==> config.mk <==
export PLATFORM = asap7
export DESIGN_NAME = dest_demux_fifo
export DESIGN_NICKNAME = d
export VERILOG_FILES = /design/src/rtl/dest_demux_fifo_pkg.sv /design/src/rtl/dest_demux_fifo_fifo.sv /design/src/rtl/dest_demux_fifo.sv
export SDC_FILE = /design/constraint.sdc
export NUM_CORES = 1
export LEC_CHECK = 0
export BUFFER_PORTS_ARGS = -buffer_cell BUFx2_ASAP7_75t_R
export CAP_MARGIN = 20
export CORE_MARGIN = 1.2
export CORE_UTILIZATION = 55
export CORNER = WC
export CTS_BUF_LIST = BUFx8_ASAP7_75t_R
export DETAILED_ROUTE_END_ITERATION = 7
export GPL_ROUTABILITY_DRIVEN = 1
export GPL_TIMING_DRIVEN = 0
export PLACE_DENSITY_LB_ADDON = 0.1
export SYNTH_ARGS = -nofsm -noshare
export SYNTH_HDL_FRONTEND = slang
export SYNTH_SLANG_ARGS = --single-unit
==> constraint.sdc <==
# times in ps, capacitances in fF
create_clock -name clk -period 977 [get_ports clk]
set_input_delay 48.85 -clock clk [delete_from_list [all_inputs] [get_ports clk]]
set_output_delay 48.85 -clock clk [all_outputs]
set_load 3 [all_outputs]
==> src/rtl/dest_demux_fifo_pkg.sv <==
// Shared constants for the destination demux and its two FIFOs.
package dest_demux_fifo_pkg;
  localparam int BITNUMBER  = 6;
  localparam int DEST_BIT   = 4;
  localparam int FIFO_DEPTH = 4;
  localparam int AF_THRESH  = 3;
  localparam int AE_THRESH  = 1;
  localparam logic DEST_D0  = 1'b0;
  localparam logic DEST_D1  = 1'b1;
endpackage

==> src/rtl/dest_demux_fifo_fifo.sv <==
// Single synchronous FIFO: registered read data/valid, occupancy flags,
// and a one-cycle overflow pulse when a push is dropped.
module dest_fifo
  import dest_demux_fifo_pkg::*;
#(
  parameter int W     = BITNUMBER,
  parameter int DEPTH = FIFO_DEPTH,
  parameter int AF    = AF_THRESH,
  parameter int AE    = AE_THRESH
) (
  input  logic         clk,
  input  logic         reset,
  input  logic         i_push,
  input  logic [W-1:0] i_data,
  input  logic         i_pop,
  output logic [W-1:0] o_data,
  output logic         o_valid,
  output logic         o_empty,
  output logic         o_full,
  output logic         o_almost_full,
  output logic         o_almost_empty,
  output logic         o_overflow
);
  localparam int AW = $clog2(DEPTH);
  localparam int CW = AW + 1;

  logic [W-1:0]  r_mem [DEPTH];
  logic [AW-1:0] r_wptr;
  logic [AW-1:0] r_rptr;
  logic [CW-1:0] r_cnt;
  logic [W-1:0]  r_data;
  logic          r_valid;

  logic w_do_pop;
  logic w_do_push;

  assign o_empty        = (r_cnt == '0);
  assign o_full         = (r_cnt == CW'(DEPTH));
  assign o_almost_full  = (r_cnt >= CW'(AF));
  assign o_almost_empty = (r_cnt <= CW'(AE));

  // A pop on a full FIFO frees the slot the same-cycle push lands in
  assign w_do_pop   = i_pop & ~o_empty;
  assign w_do_push  = i_push & (~o_full | w_do_pop);
  assign o_overflow = i_push & ~w_do_push;

  assign o_data  = r_data;
  assign o_valid = r_valid;

  always_ff @(posedge clk) begin
    if (w_do_push && !reset) begin
      r_mem[r_wptr] <= i_data;
    end
  end

  always_ff @(posedge clk) begin
    if (reset) begin
      r_wptr  <= '0;
      r_rptr  <= '0;
      r_cnt   <= '0;
      r_data  <= '0;
      r_valid <= 1'b0;
    end else begin
      if (w_do_push) begin
        r_wptr <= r_wptr + AW'(1);
      end
      if (w_do_pop) begin
        r_rptr <= r_rptr + AW'(1);
      end
      unique case ({w_do_push, w_do_pop})
        2'b10:   r_cnt <= r_cnt + CW'(1);
        2'b01:   r_cnt <= r_cnt - CW'(1);
        default: r_cnt <= r_cnt;
      endcase
      r_data  <= w_do_pop ? r_mem[r_rptr] : '0;
      r_valid <= w_do_pop;
    end
  end
endmodule

==> src/rtl/dest_demux_fifo.sv <==
// Routes each valid mux word by its destination bit into FIFO D0 or D1;
// tracks a sticky overflow and reports idle.
module dest_demux_fifo
  import dest_demux_fifo_pkg::*;
#(
  parameter int BITNUMBER  = dest_demux_fifo_pkg::BITNUMBER,
  parameter int DEST_BIT   = dest_demux_fifo_pkg::DEST_BIT,
  parameter int FIFO_DEPTH = dest_demux_fifo_pkg::FIFO_DEPTH,
  parameter int AF_THRESH  = dest_demux_fifo_pkg::AF_THRESH,
  parameter int AE_THRESH  = dest_demux_fifo_pkg::AE_THRESH
) (
  input  logic                 clk,
  input  logic                 reset,
  input  logic [BITNUMBER-1:0] data_in,
  input  logic                 valid_in,
  input  logic                 pop_D0,
  input  logic                 pop_D1,
  output logic [BITNUMBER-1:0] data_out_D0,
  output logic [BITNUMBER-1:0] data_out_D1,
  output logic                 valid_out_D0,
  output logic                 valid_out_D1,
  output logic                 empty_D0,
  output logic                 empty_D1,
  output logic                 full_D0,
  output logic                 full_D1,
  output logic                 almost_full_D0,
  output logic                 almost_full_D1,
  output logic                 almost_empty_D0,
  output logic                 almost_empty_D1,
  output logic                 overflow_err,
  output logic                 idle
);
  logic w_push_d0;
  logic w_push_d1;
  logic w_ovf_d0;
  logic w_ovf_d1;
  logic r_overflow_err;

  assign w_push_d0 = valid_in & (data_in[DEST_BIT] == DEST_D0);
  assign w_push_d1 = valid_in & (data_in[DEST_BIT] == DEST_D1);

  dest_fifo #(
    .W(BITNUMBER), .DEPTH(FIFO_DEPTH),
    .AF(AF_THRESH), .AE(AE_THRESH)
  ) u_d0 (
    .clk(clk), .reset(reset),
    .i_push(w_push_d0), .i_data(data_in), .i_pop(pop_D0),
    .o_data(data_out_D0), .o_valid(valid_out_D0),
    .o_empty(empty_D0), .o_full(full_D0),
    .o_almost_full(almost_full_D0),
    .o_almost_empty(almost_empty_D0),
    .o_overflow(w_ovf_d0)
  );

  dest_fifo #(
    .W(BITNUMBER), .DEPTH(FIFO_DEPTH),
    .AF(AF_THRESH), .AE(AE_THRESH)
  ) u_d1 (
    .clk(clk), .reset(reset),
    .i_push(w_push_d1), .i_data(data_in), .i_pop(pop_D1),
    .o_data(data_out_D1), .o_valid(valid_out_D1),
    .o_empty(empty_D1), .o_full(full_D1),
    .o_almost_full(almost_full_D1),
    .o_almost_empty(almost_empty_D1),
    .o_overflow(w_ovf_d1)
  );

  always_ff @(posedge clk) begin
    if (reset) begin
      r_overflow_err <= 1'b0;
    end else if (w_ovf_d0 || w_ovf_d1) begin
      r_overflow_err <= 1'b1;
    end
  end

  assign overflow_err = r_overflow_err;
  assign idle = empty_D0 & empty_D1 & ~valid_in;
endmodule
**After elaboration in Yosys (flattened, before gate mapping)**

Memory sizes are Yosys's and may differ from the RTL's. A register that Yosys moved wholly into a read port is not among the register bits.
Cells that the tools add are included.

- Bits in registers: 17
- RAM bits: 48
- Input port bits: 11
- Output and inout port bits: 24
- Word-level logic and storage cells: 67
- Memories kept: 2

- $add $sub $neg: 8
- Magnitude comparators: 4
- Equality and inequality tests: 6
- Multiplexer cells: 6
- Bitwise logic cells: 22
- Reductions and logical operators: 10

Memories:

| name | depth | width | rd ports | clocked after Yosys merged registers in | wr ports | line | source |
|---|---|---|---|---|---|---|---|
| u_d0.r_mem | 4 | 6 | 1 | 1 | 1 | dest_demux_fifo_fifo.sv:27 | `logic [W-1:0] r_mem [DEPTH];` |
| u_d1.r_mem | 4 | 6 | 1 | 1 | 1 | dest_demux_fifo_fifo.sv:27 |  |

Operator list:

| cell | number |
|---|---|
| case mux 3 bit (2 select lines) | 2 |
| AND 1 bit | 10 |
| inverter 1 bit | 10 |
| adder 2 x 1 -> 2 bit, second input constant | 4 |
| adder 3 x 1 -> 3 bit, second input constant | 2 |
| == test 3 bit, second input constant | 2 |
| greater-or-equal comparator 3 x 2 -> 1 bit, second input constant | 2 |
| less-or-equal comparator 3 x 1 -> 1 bit, second input constant | 2 |
| logical NOT 3 bit | 2 |
| subtractor 3 x 1 -> 3 bit, second input constant | 2 |
| == test 2 x 1 -> 1 bit, second input constant | 2 |
| == test 2 bit, second input constant | 2 |
| 2-to-1 mux 1 bit | 4 |
| nonzero test 2 bit | 2 |
| OR reduction 2 bit | 2 |
| logical AND 1 bit | 2 |
| bitwise OR 1 bit | 2 |
| logical NOT 1 bit | 1 |
| logical OR 1 bit | 1 |

**Logic depth before layout (Yosys ltp)**

Gate-level depths: netlist of the first run.

- Depth in word-level cells: 8
- Mapped depth: 6
- Mapped depth without buffers: 5

**Cells and area by module**

A second synthesis of the first run with hierarchy kept.

- Cells, all modules: 426
- Area total of the unflattened synthesis: 53.261 sq um

By module, submodules not included:

| module | times used | cells an instance | area an instance (sq um) | seq. area each (sq um) |
|---|---|---|---|---|
| dest_fifo | 2 | 209 | 26.142 | 11.081 |
| dest_demux_fifo | 1 | 8 | 0.977 | 0.292 |

**Least setup slack after synthesis of the first run**

No wires, ideal clock.

- Path kind: register to register
- Start point: register u_d1.r_cnt[0]
- End point: memory u_d1.r_mem[0][0] (netlist name)
- Library setup time: 28.8 ps
- Data arrival time: 346.7 ps
- Required time: 948.2 ps
- Slack: 601.4 ps
- Cell stages (with the launch flop): 7
- Buffers on the path: 2
- Clock period less this slack: 375.6 ps
- Cell sequence: DFFHQNx1 > BUFx12f > AND2x4 > AOI211x1 > BUFx6f > AND3x1 > AO21x2

- Longest elaborated chain between the ends: 8
- Elaborated cells on any way between the ends: 10
- Those cells by class: eq/ne (1); mux (2); bitwise (5); reduce/logical (2)

Ends and longest elaborated chain:

| element | line | source |
|---|---|---|
| start, declared | dest_demux_fifo_fifo.sv:30 | `logic [CW-1:0] r_cnt;` |
| start signal, assigned | dest_demux_fifo_fifo.sv:71 | `2'b10: r_cnt <= r_cnt + CW'(1);` |
| start signal, assigned | dest_demux_fifo_fifo.sv:72 | `2'b01: r_cnt <= r_cnt - CW'(1);` |
| start signal, assigned | dest_demux_fifo_fifo.sv:73 | `default: r_cnt <= r_cnt;` |
| logical NOT 3 bit | dest_demux_fifo_fifo.sv:37 | `assign o_empty = (r_cnt == '0);` |
| inverter 1 bit | dest_demux_fifo_fifo.sv:43 | `assign w_do_pop = i_pop & ~o_empty;` |
| AND 1 bit | dest_demux_fifo_fifo.sv:43 |  |
| bitwise OR 1 bit * | dest_demux_fifo_fifo.sv:44 | `assign w_do_push = i_push & (~o_full \| w_do_pop);` |
| AND 1 bit * | dest_demux_fifo_fifo.sv:44 |  |
| logical AND 1 bit * | dest_demux_fifo_fifo.sv:51 | `if (w_do_push && !reset) begin` |
| 2-to-1 mux 1 bit * | dest_demux_fifo_fifo.sv:51 |  |
| 2-to-1 mux 1 bit (implied by the code) * | dest_demux_fifo_fifo.sv:52 | `r_mem[r_wptr] <= i_data;` |
| end, declared | dest_demux_fifo_fifo.sv:27 |  |

Mark *: on every way between the ends. The rest lies on a longest branch, timed or not.

**Worst setup path after layout of the first run**

- Start point: register u_d1.r_cnt[0]
- End point: memory u_d1.r_mem[0][1] (netlist name)

Same word-level chain as after synthesis.

==> results of run 1 <==
-- kinds of logic (layout without fill, tap and decap cells) --
kind of cell / Yosys count / count (layout)
compound gates: 104 / 104
simple gates: 135 / 135
buf+inv: 100 / 146
flops: 77 / 77
xor+xnor: 4 / 4
-- sequential cells by signal, summed over array words and instances, names as in the netlist, 2 cells and up --
register	count
u_d0.o_data	6
u_d1.r_mem	24
u_d1.r_rptr	2
u_d0.r_mem	24
u_d1.o_data	6
u_d0.r_wptr	2
u_d0.r_cnt	3
u_d1.r_cnt	3
u_d0.r_rptr	2
u_d1.r_wptr	2
-- final timing paths --
kind	to	from	slack, ps	depth (start not counted)
worst max-delay path	u_d1.r_mem[0][1]	u_d1.r_cnt[0]	569	5
worst min-delay path	u_d0.o_valid	reset	4	2
worst max register to register	u_d1.r_mem[0][1]	u_d1.r_cnt[0]	569	5
worst min register to register	u_d1.r_mem[1][4]	u_d1.r_mem[1][4]	77	1
-- synthesized netlist by cell type --
library cell	number	area, µm²
XNOR2x2	3	0.481
DFFHQNx1	77	22.5
AND4x1	9	0.919
AO221x2	2	0.321
OR3x1	8	0.700
NOR2x2	2	0.292
NOR2x1	8	0.700
BUFx2	15	1.09
NAND3x1	1	0.160
BUFx12f	1	0.262
OAI21x1	6	0.700
XOR2x2	1	0.160
NAND2x2	3	0.437
INVx1	75	3.28
OA211x2	26	3.03
NAND2x1	35	3.06
AO211x2	1	0.233
AND3x1	31	2.71
AND2x2	12	1.05
AND2x4	1	0.146
AO21x1	10	0.875
OR2x2	3	0.262
AOI211x1	4	0.700
OA21x2	34	3.47
BUFx3	2	0.175
BUFx6f	6	0.875
AOI21x1	1	0.117
AO21x2	20	2.04
BUFx4f	1	0.117
OR4x1	21	2.14
AND4x2	1	0.117
-- final cells by class --
class / count / area (µm²) / area share [%]
buffer: 25 / 2.52 / 4.24
clock buffer: 9 / 1.57 / 2.65
clock inverter: 6 / 0.481 / 0.809
inverter: 75 / 3.28 / 5.52
multi-input combinational: 243 / 24.8 / 41.8
sequential: 77 / 22.5 / 37.8
tap: 70 / 2.04 / 3.43
timing repair buffer: 31 / 2.26 / 3.80
-- metal layers --
layer / share of wire [%] / vias to the layer above / GRT usage (%)
M1: - / 1487 / -
M4: 8.4 / 23 / 2.58
M7: 0 / - / 0
M6: 0 / 0 / 0
M3: 47 / 163 / 14.9
M5: 2.4 / 0 / 2.36
M2: 42 / 1931 / 17.5
-- power by group through the flow --
stage | sequential [µW] | clock (µW) | combinational, µW
final | 96.8 | 53.5 | 37.9
after global routing | 97.5 | 56.1 | 40.1
after CTS | 96.9 | 54.1 | 38.0
after detailed placement | 99.4 | 0 | 37.8
after global placement | 99.4 | 0 | 37.4
after floorplan | 98.7 | 0 | 32.9
-- worst reg2reg max path, stage delays in order, from the launching register on --
cell and delay (ps):
DFFHQNx1 90, BUFx12f 37, AND2x4 34, AOI211x1 83, NAND2x1 93, AO21x2 53
-- per-stage QoR --
| stage | cells | util (%) |
|---|---|---|
| floorplan | 420 | - |
| global placement | 521 | 62.1 |
| detailed placement | 521 | 62.1 |
| CTS | 536 | 64.4 |
| global route | 536 | 64.4 |
| finish | 536 | 64.4 |
==> metrics.cfg, run 1 <==
[outcome]
status = finished, final reports clean

[pwr]
power.net_switching_uw = 49.4
leakage_uw = 0.766
ir_drop_v = 0.00126
p_int_uw = 138
power.density_nw_per_um2 = 3170
swShare_pct = 26.2
p_total_uw = 188
pwr-share-comb_pct = 20.1
p_clk_share_pct = 28.4
seq_power_share_pct = 51.4

[floorplanning]
die_height_um = 12.2
die_w_um = 12.2
rows = 35
core_area_um2 = 92.4
dieArea_um2 = 149
initial_utilization_pct = 57.5
ioPinCount = 35

[clock_tree]
cts.clk_slew.worst_paths_ps = 24
clock-root-buffer = BUFx8
cts_setup_buffers = 0
cts_resized = 0
cts_tree = done
h-tree-depth = 3
cts_buffers = 9
hold_buffers = 0
cts.sinks = 77
cts.path.max_buffers = 2
clk_latency_ps = 75

[drt]
viasPerCell = 6.72
wl_per_cell_um = 1.68
postRouteWirelength_um = 903
antenna_left = 0
drtIter0Drc = 68
wl_m3_um = 428
drt_pass1_iterations = 2
m4RoutedLength_um = 76
via_count = 3604
drcViolationCount = 0
wl_m2_um = 376

[critical_path]
crit_path_max_incr_delay_ps = 92
crit_chain = BUFx12f -> AND2x4 -> AOI211x1 -> NAND2x1 -> AO21x2
path_max_fanout = 9
crit_slowest_cell = NAND2x1
critPathLaunchType = register
crit_path_end_kind = register
cp_num_buf_inv = 1
cp.arrival_ps = 465
crit_family = compound AO/OA/AOI/OAI gates
crit_type = reg -> reg
crit_required_ps = 1034

[finish]
diodes = 0
final_cell_mix = 77 x DFFHQNx1, 75 x INVx1, 46 x BUFx2, 35 x NAND2x1, 34 x OA21x2
nets = 473
syn2layout_area_growth_pct = 12.0
n_fill_cell = 504
drive_above_1_share_pct = 38.6
final_common_cell = DFFHQNx1
final_area_um2 = 59.4

[yosys]
synth_comb_area_leader = simple AND/OR/NAND/NOR gates
synth_compound_area_share_pct = 21.6
ys_types = 31
seq_area_frac_synth_pct = 42.3
syn_area_per_cell_um2 = 0.126
syn_nets = 431
synth_cells = 420
synthXorXnorAreaFrac_pct = 1.21
ys_ff_latch = 77
synthAdderAreaFrac_pct = 0
ys_warn_count = 1
netlist_area_um2 = 53.1
synthSimpleGateAreaFrac_pct = 23.9

[sta]
finalCritPeriodShare_pct = 41.8
hold_violations = 0
report.final.slew_viol_count = 0
post-route-min-period_ps = 408
worst_hold_slack_ps = 4.27
rsz0062_at_grt = false
skew_ps = 3.89
finalSetupViolations = 0
fin_setup_tns_ps = 0
worst_slew_pin_slew_ps = 175
max_freq_mhz = 2450
relSlewSlack_pct = 45.2
fin_ws_ps = 569

[placement]
dp_hpwl_um = 673
placed_cell_area_um2 = 57.4
gp_congestion = 0.554
port_buffers = 31
post-place-ws_ps = 569

[global_route]
grt_max_degree = 14
grt_pass1_vias = 3352
track_usage_pct = 7.66
overflow = 0
grt_pass1_wl_um = 1510

[min_path]
min_path_type = in -> reg

[flow_run]
maxCapViolCount = 0

Power figures use the tool's default switching activity.
==> run 2: changes to the inputs <==
clock period = 370 ps   (was 977 ps; I/O delays follow)
==> metrics.cfg, run 2 (synthesized netlist as in run 1, its figures left out) <==
[global_route]
grt_pass1_vias = 3356
track_usage_pct = 7.59
grt_max_degree = 13
overflow = 0
grt_pass1_wl_um = 1510

[finish]
diodes = 0
fin_util_pct = 65.4
n_fill_cell = 513
multi_input_area_um2 = 24.8
final_area_um2 = 60.4
drive_above_1_share_pct = 40.0
final_cell_mix = 77 x DFFHQNx1, 74 x INVx1, 51 x BUFx2, 35 x NAND2x1, 34 x OA21x2
seq_area_um2 = 22.5
nets = 480
syn2layout_area_growth_pct = 13.8
reg.largest.list = u_d0.r_mem: 24 flops, u_d1.r_mem: 24 flops
final_common_cell = DFFHQNx1

[sta]
finalCritPeriodShare_pct = 96.8
relSlewSlack_pct = 66.6
worst_hold_slack_ps = 2.90
worst_slew_pin_slew_ps = 107
rsz0062_at_grt = false
finalSetupViolations = 0
post-route-min-period_ps = 358
hold_violations = 0
fin_ws_ps = 12.0
skew_ps = 3.95
max_freq_mhz = 2790
report.final.slew_viol_count = 0

[placement]
gp_congestion = 0.568
port_buffers = 31
post-place-ws_ps = -35.1
placed_cell_area_um2 = 57.4
dp_hpwl_um = 672

[flow_run]
maxCapViolCount = 0

[drt]
m4RoutedLength_um = 85
antenna_left = 0
viasPerCell = 6.58
wl_m2_um = 384
drcViolationCount = 0
postRouteWirelength_um = 911
wl_per_cell_um = 1.68
via_count = 3575
wl_m3_um = 421
drtIter0Drc = 119
drt_pass1_iterations = 3

[clock_tree]
clk_latency_ps = 74
h-tree-depth = 3
cts.sinks = 77
cts.path.max_buffers = 2
cts_tree = done
clock-root-buffer = BUFx8
cts.clk_slew.worst_paths_ps = 23
cts_buffers = 9

[pwr]
leakage_uw = 0.790
p_total_uw = 511
power.density_nw_per_um2 = 8450
ir_drop_v = 0.00347

[floorplanning]
dieArea_um2 = 149
core_area_um2 = 92.4
ioPinCount = 35
rows = 35
die_w_um = 12.2
die_height_um = 12.2
initial_utilization_pct = 57.5

[critical_path]
path_max_fanout = 7
crit_required_ps = 426
cp.arrival_ps = 414
crit_slowest_cell = DFFHQNx1
crit_path_max_incr_delay_ps = 99
cp_num_buf_inv = 1
critPathLaunchType = register
crit_family = simple AND/OR/NAND/NOR gates
crit_path_end_kind = register
crit_type = reg -> reg
crit_chain = AND2x2 -> AOI211x1 -> BUFx6f -> AND4x1 -> OA21x2

[outcome]
status = finished, final reports clean

[min_path]
min_path_type = in -> reg

-- run 2: cell types whose count changed in the layout (fill, tap and decap cells not counted), moves of 2 or more --
cell	before	now
INVx3	2	0
BUFx2	46	51
BUFx6f	6	9
BUFx8	9	12
-- run 2: worst min-delay path: stages --
cell    delay (ps)
BUFx6f          24
AO21x1          31
AND3x1          23
-- run 2: timing repair --
action,CTS,global route
hold buffers,2,0
endpoints found under the setup margin,41,6
setup buffers,6,0
endpoints found under the hold margin,7,0
resized for setup,0,3
-- run 2: stage by stage --
| stage | setup TNS [ps] | std cells |
|---|---|---|
| finish | 0 | 543 |
| global route | 0 | 543 |
| CTS | 0 | 544 |
| detailed placement | -1048 | 521 |
| global placement | -1003 | 521 |
| floorplan | -25.9 | 420 |
-- run 2: report_power, final --
group	switching (µW)	leakage (µW)	internal [µW]
combinational	44.7	0.534	55.7
sequential	15.5	0.213	240
clock	66.2	0.0431	88.4
-- run 2: area by class of cell --
cell class              count  area share, %
plain buffers              24           4.10
clock buffers              12           3.47
clock inverters             3          0.386
inverters                  75           5.45
multi-input cells         243           41.1
flip-flops and latches     77           37.2
well taps                  70           3.38
repair buffers             39           4.95
-- run 2: path summary, 6_finish.rpt --
kind	from	end	slack, ps	cells past startpoint
min	pop_D1	u_d1.r_rptr[0]	3	3
max	u_d0.r_cnt[0]	u_d0.r_mem[0][3]	12	5
min reg2reg	u_d1.r_mem[1][4]	u_d1.r_mem[1][4]	78	1
max reg2reg	u_d0.r_cnt[0]	u_d0.r_mem[0][3]	12	5
-- run 2: per-layer routing --
metal,global-route usage [%],up-vias,part of all wire (%)
M7,0,-,0
M3,14.9,172,46
M5,2.11,0,2.3
M2,17.7,1881,42
M1,-,1501,-
M6,0,0,0
M4,2.16,21,9.3
==> run 3: changes to the inputs <==
==> constraint.sdc (replaced) <==
# times in ps, capacitances in fF
create_clock -name clk -period 370 [get_ports clk]
set_input_delay 18.5 -clock clk [delete_from_list [all_inputs] [get_ports clk]]
set_output_delay 18.5 -clock clk [all_outputs]
set_load 5 [all_outputs]
==> metrics.cfg, run 3 (synthesized netlist as in run 1, its figures left out) <==
[pwr]
power.density_nw_per_um2 = 8490
leakage_uw = 0.791
ir_drop_v = 0.00347

[critical_path]
critPathLaunchType = register
cp_num_buf_inv = 1
crit_slowest_cell = DFFHQNx1
crit_family = simple AND/OR/NAND/NOR gates
cp.arrival_ps = 414
crit_path_max_incr_delay_ps = 99
crit_type = reg -> reg
crit_required_ps = 426
path_max_fanout = 7
crit_path_end_kind = register
crit_chain = AND2x2 -> AOI211x1 -> BUFx6f -> AND4x1 -> OA21x2

[floorplanning]
core_area_um2 = 92.4
dieArea_um2 = 149
rows = 35
die_w_um = 12.2
ioPinCount = 35
initial_utilization_pct = 57.5
die_height_um = 12.2

[finish]
final_area_um2 = 60.4
nets = 480
reg.largest.list = u_d0.r_mem: 24 flops, u_d1.r_mem: 24 flops
multi_input_area_um2 = 24.8
final_cell_mix = 77 x DFFHQNx1, 74 x INVx1, 50 x BUFx2, 35 x NAND2x1, 34 x OA21x2
drive_above_1_share_pct = 40.0
seq_area_um2 = 22.5
final_common_cell = DFFHQNx1
n_fill_cell = 513
syn2layout_area_growth_pct = 13.9
diodes = 0

[sta]
hold_violations = 0
fin_ws_ps = 12.0
rsz0062_at_grt = false
worst_hold_slack_ps = 2.90
worst_slew_pin_slew_ps = 107
finalSetupViolations = 0
finalCritPeriodShare_pct = 96.8
report.final.slew_viol_count = 0
relSlewSlack_pct = 66.6
max_freq_mhz = 2790
post-route-min-period_ps = 358
skew_ps = 3.95

[outcome]
status = finished, final reports clean

[clock_tree]
cts_tree = done
cts.clk_slew.worst_paths_ps = 23
clk_latency_ps = 74
clock-root-buffer = BUFx8
cts.path.max_buffers = 2
cts.sinks = 77
cts_buffers = 9
h-tree-depth = 3

[drt]
m4RoutedLength_um = 85
postRouteWirelength_um = 911
wl_per_cell_um = 1.68
viasPerCell = 6.58
antenna_left = 0
drcViolationCount = 0
drtIter0Drc = 119
drt_pass1_iterations = 3
via_count = 3575
wl_m2_um = 383
wl_m3_um = 421

[global_route]
overflow = 0
grt_max_degree = 13
track_usage_pct = 7.59
grt_pass1_vias = 3356
grt_pass1_wl_um = 1510

[placement]
port_buffers = 31
dp_hpwl_um = 672
placed_cell_area_um2 = 57.4
post-place-ws_ps = -35.1
gp_congestion = 0.568

[flow_run]
maxCapViolCount = 0

[min_path]
min_path_type = in -> reg

==> run 3: cell count changes in the layout (fill, tap and decap cells not counted) <==
| cell | previous run | this run |
|---|---|---|
| BUFx2 | 51 | 50 |
| BUFx3 | 1 | 2 |
==> run 3: final cells by class <==
class / instances / area share (%)
clock inverters: 3 / 0.386
clock buffers: 12 / 3.47
multi-input cells: 243 / 41.1
plain buffers: 24 / 4.10
well taps: 70 / 3.38
inverters: 75 / 5.45
repair buffers: 39 / 4.97
flip-flops and latches: 77 / 37.1
==> run 3: through the flow <==
stage               total power, µW  util [%]  std cells  setup TNS [ps]
finish                          513      65.4        543               0
global route                    528      65.4        543               0
CTS                             515      65.4        544               0
detailed placement              363      62.1        521           -1048
global placement                362      62.1        521           -1003
floorplan                       348         -        420           -25.9
==> run 3: repair_timing <==
item / 4_1_cts / 5_1_grt
setup buffers: 6 / 0
endpoints found under the setup margin: 42 / 6
gates resized for setup: 0 / 4
hold buffers: 2 / 0
hold endpoints to repair: 7 / 0
pin swaps: 0 / 0
==> run 3: metal layers <==
layer	track usage [%]	part of all wire, %
M2	17.7	42
M3	14.9	46
M4	2.16	9.3
M5	2.11	2.3
M6	0	0
M7	0	0
==> run 3: final timing paths <==
kind | startpoint | to | slack (ps) | depth (start not counted)
setup / recovery | u_d0.r_cnt[0] | u_d0.r_mem[0][3] | 12 | 5
hold / removal | pop_D1 | u_d1.r_rptr[0] | 3 | 3
setup reg to reg | u_d0.r_cnt[0] | u_d0.r_mem[0][3] | 12 | 5
hold reg to reg | u_d1.r_mem[1][4] | u_d1.r_mem[1][4] | 78 | 1
==> run 3: tightest hold or removal path: cells and delay by family <==
kind | cells | cell delay, ps
AO/OA/AOI/OAI | 1 | 31
buffers and inverters | 1 | 24
AND/OR/NAND/NOR | 1 | 23
==> run 3: where the power goes <==
group          switching [µW]  total (µW)  internal [µW]
clock                    66.2         155           88.4
sequential               15.5         255            240
combinational            46.8         103           55.8
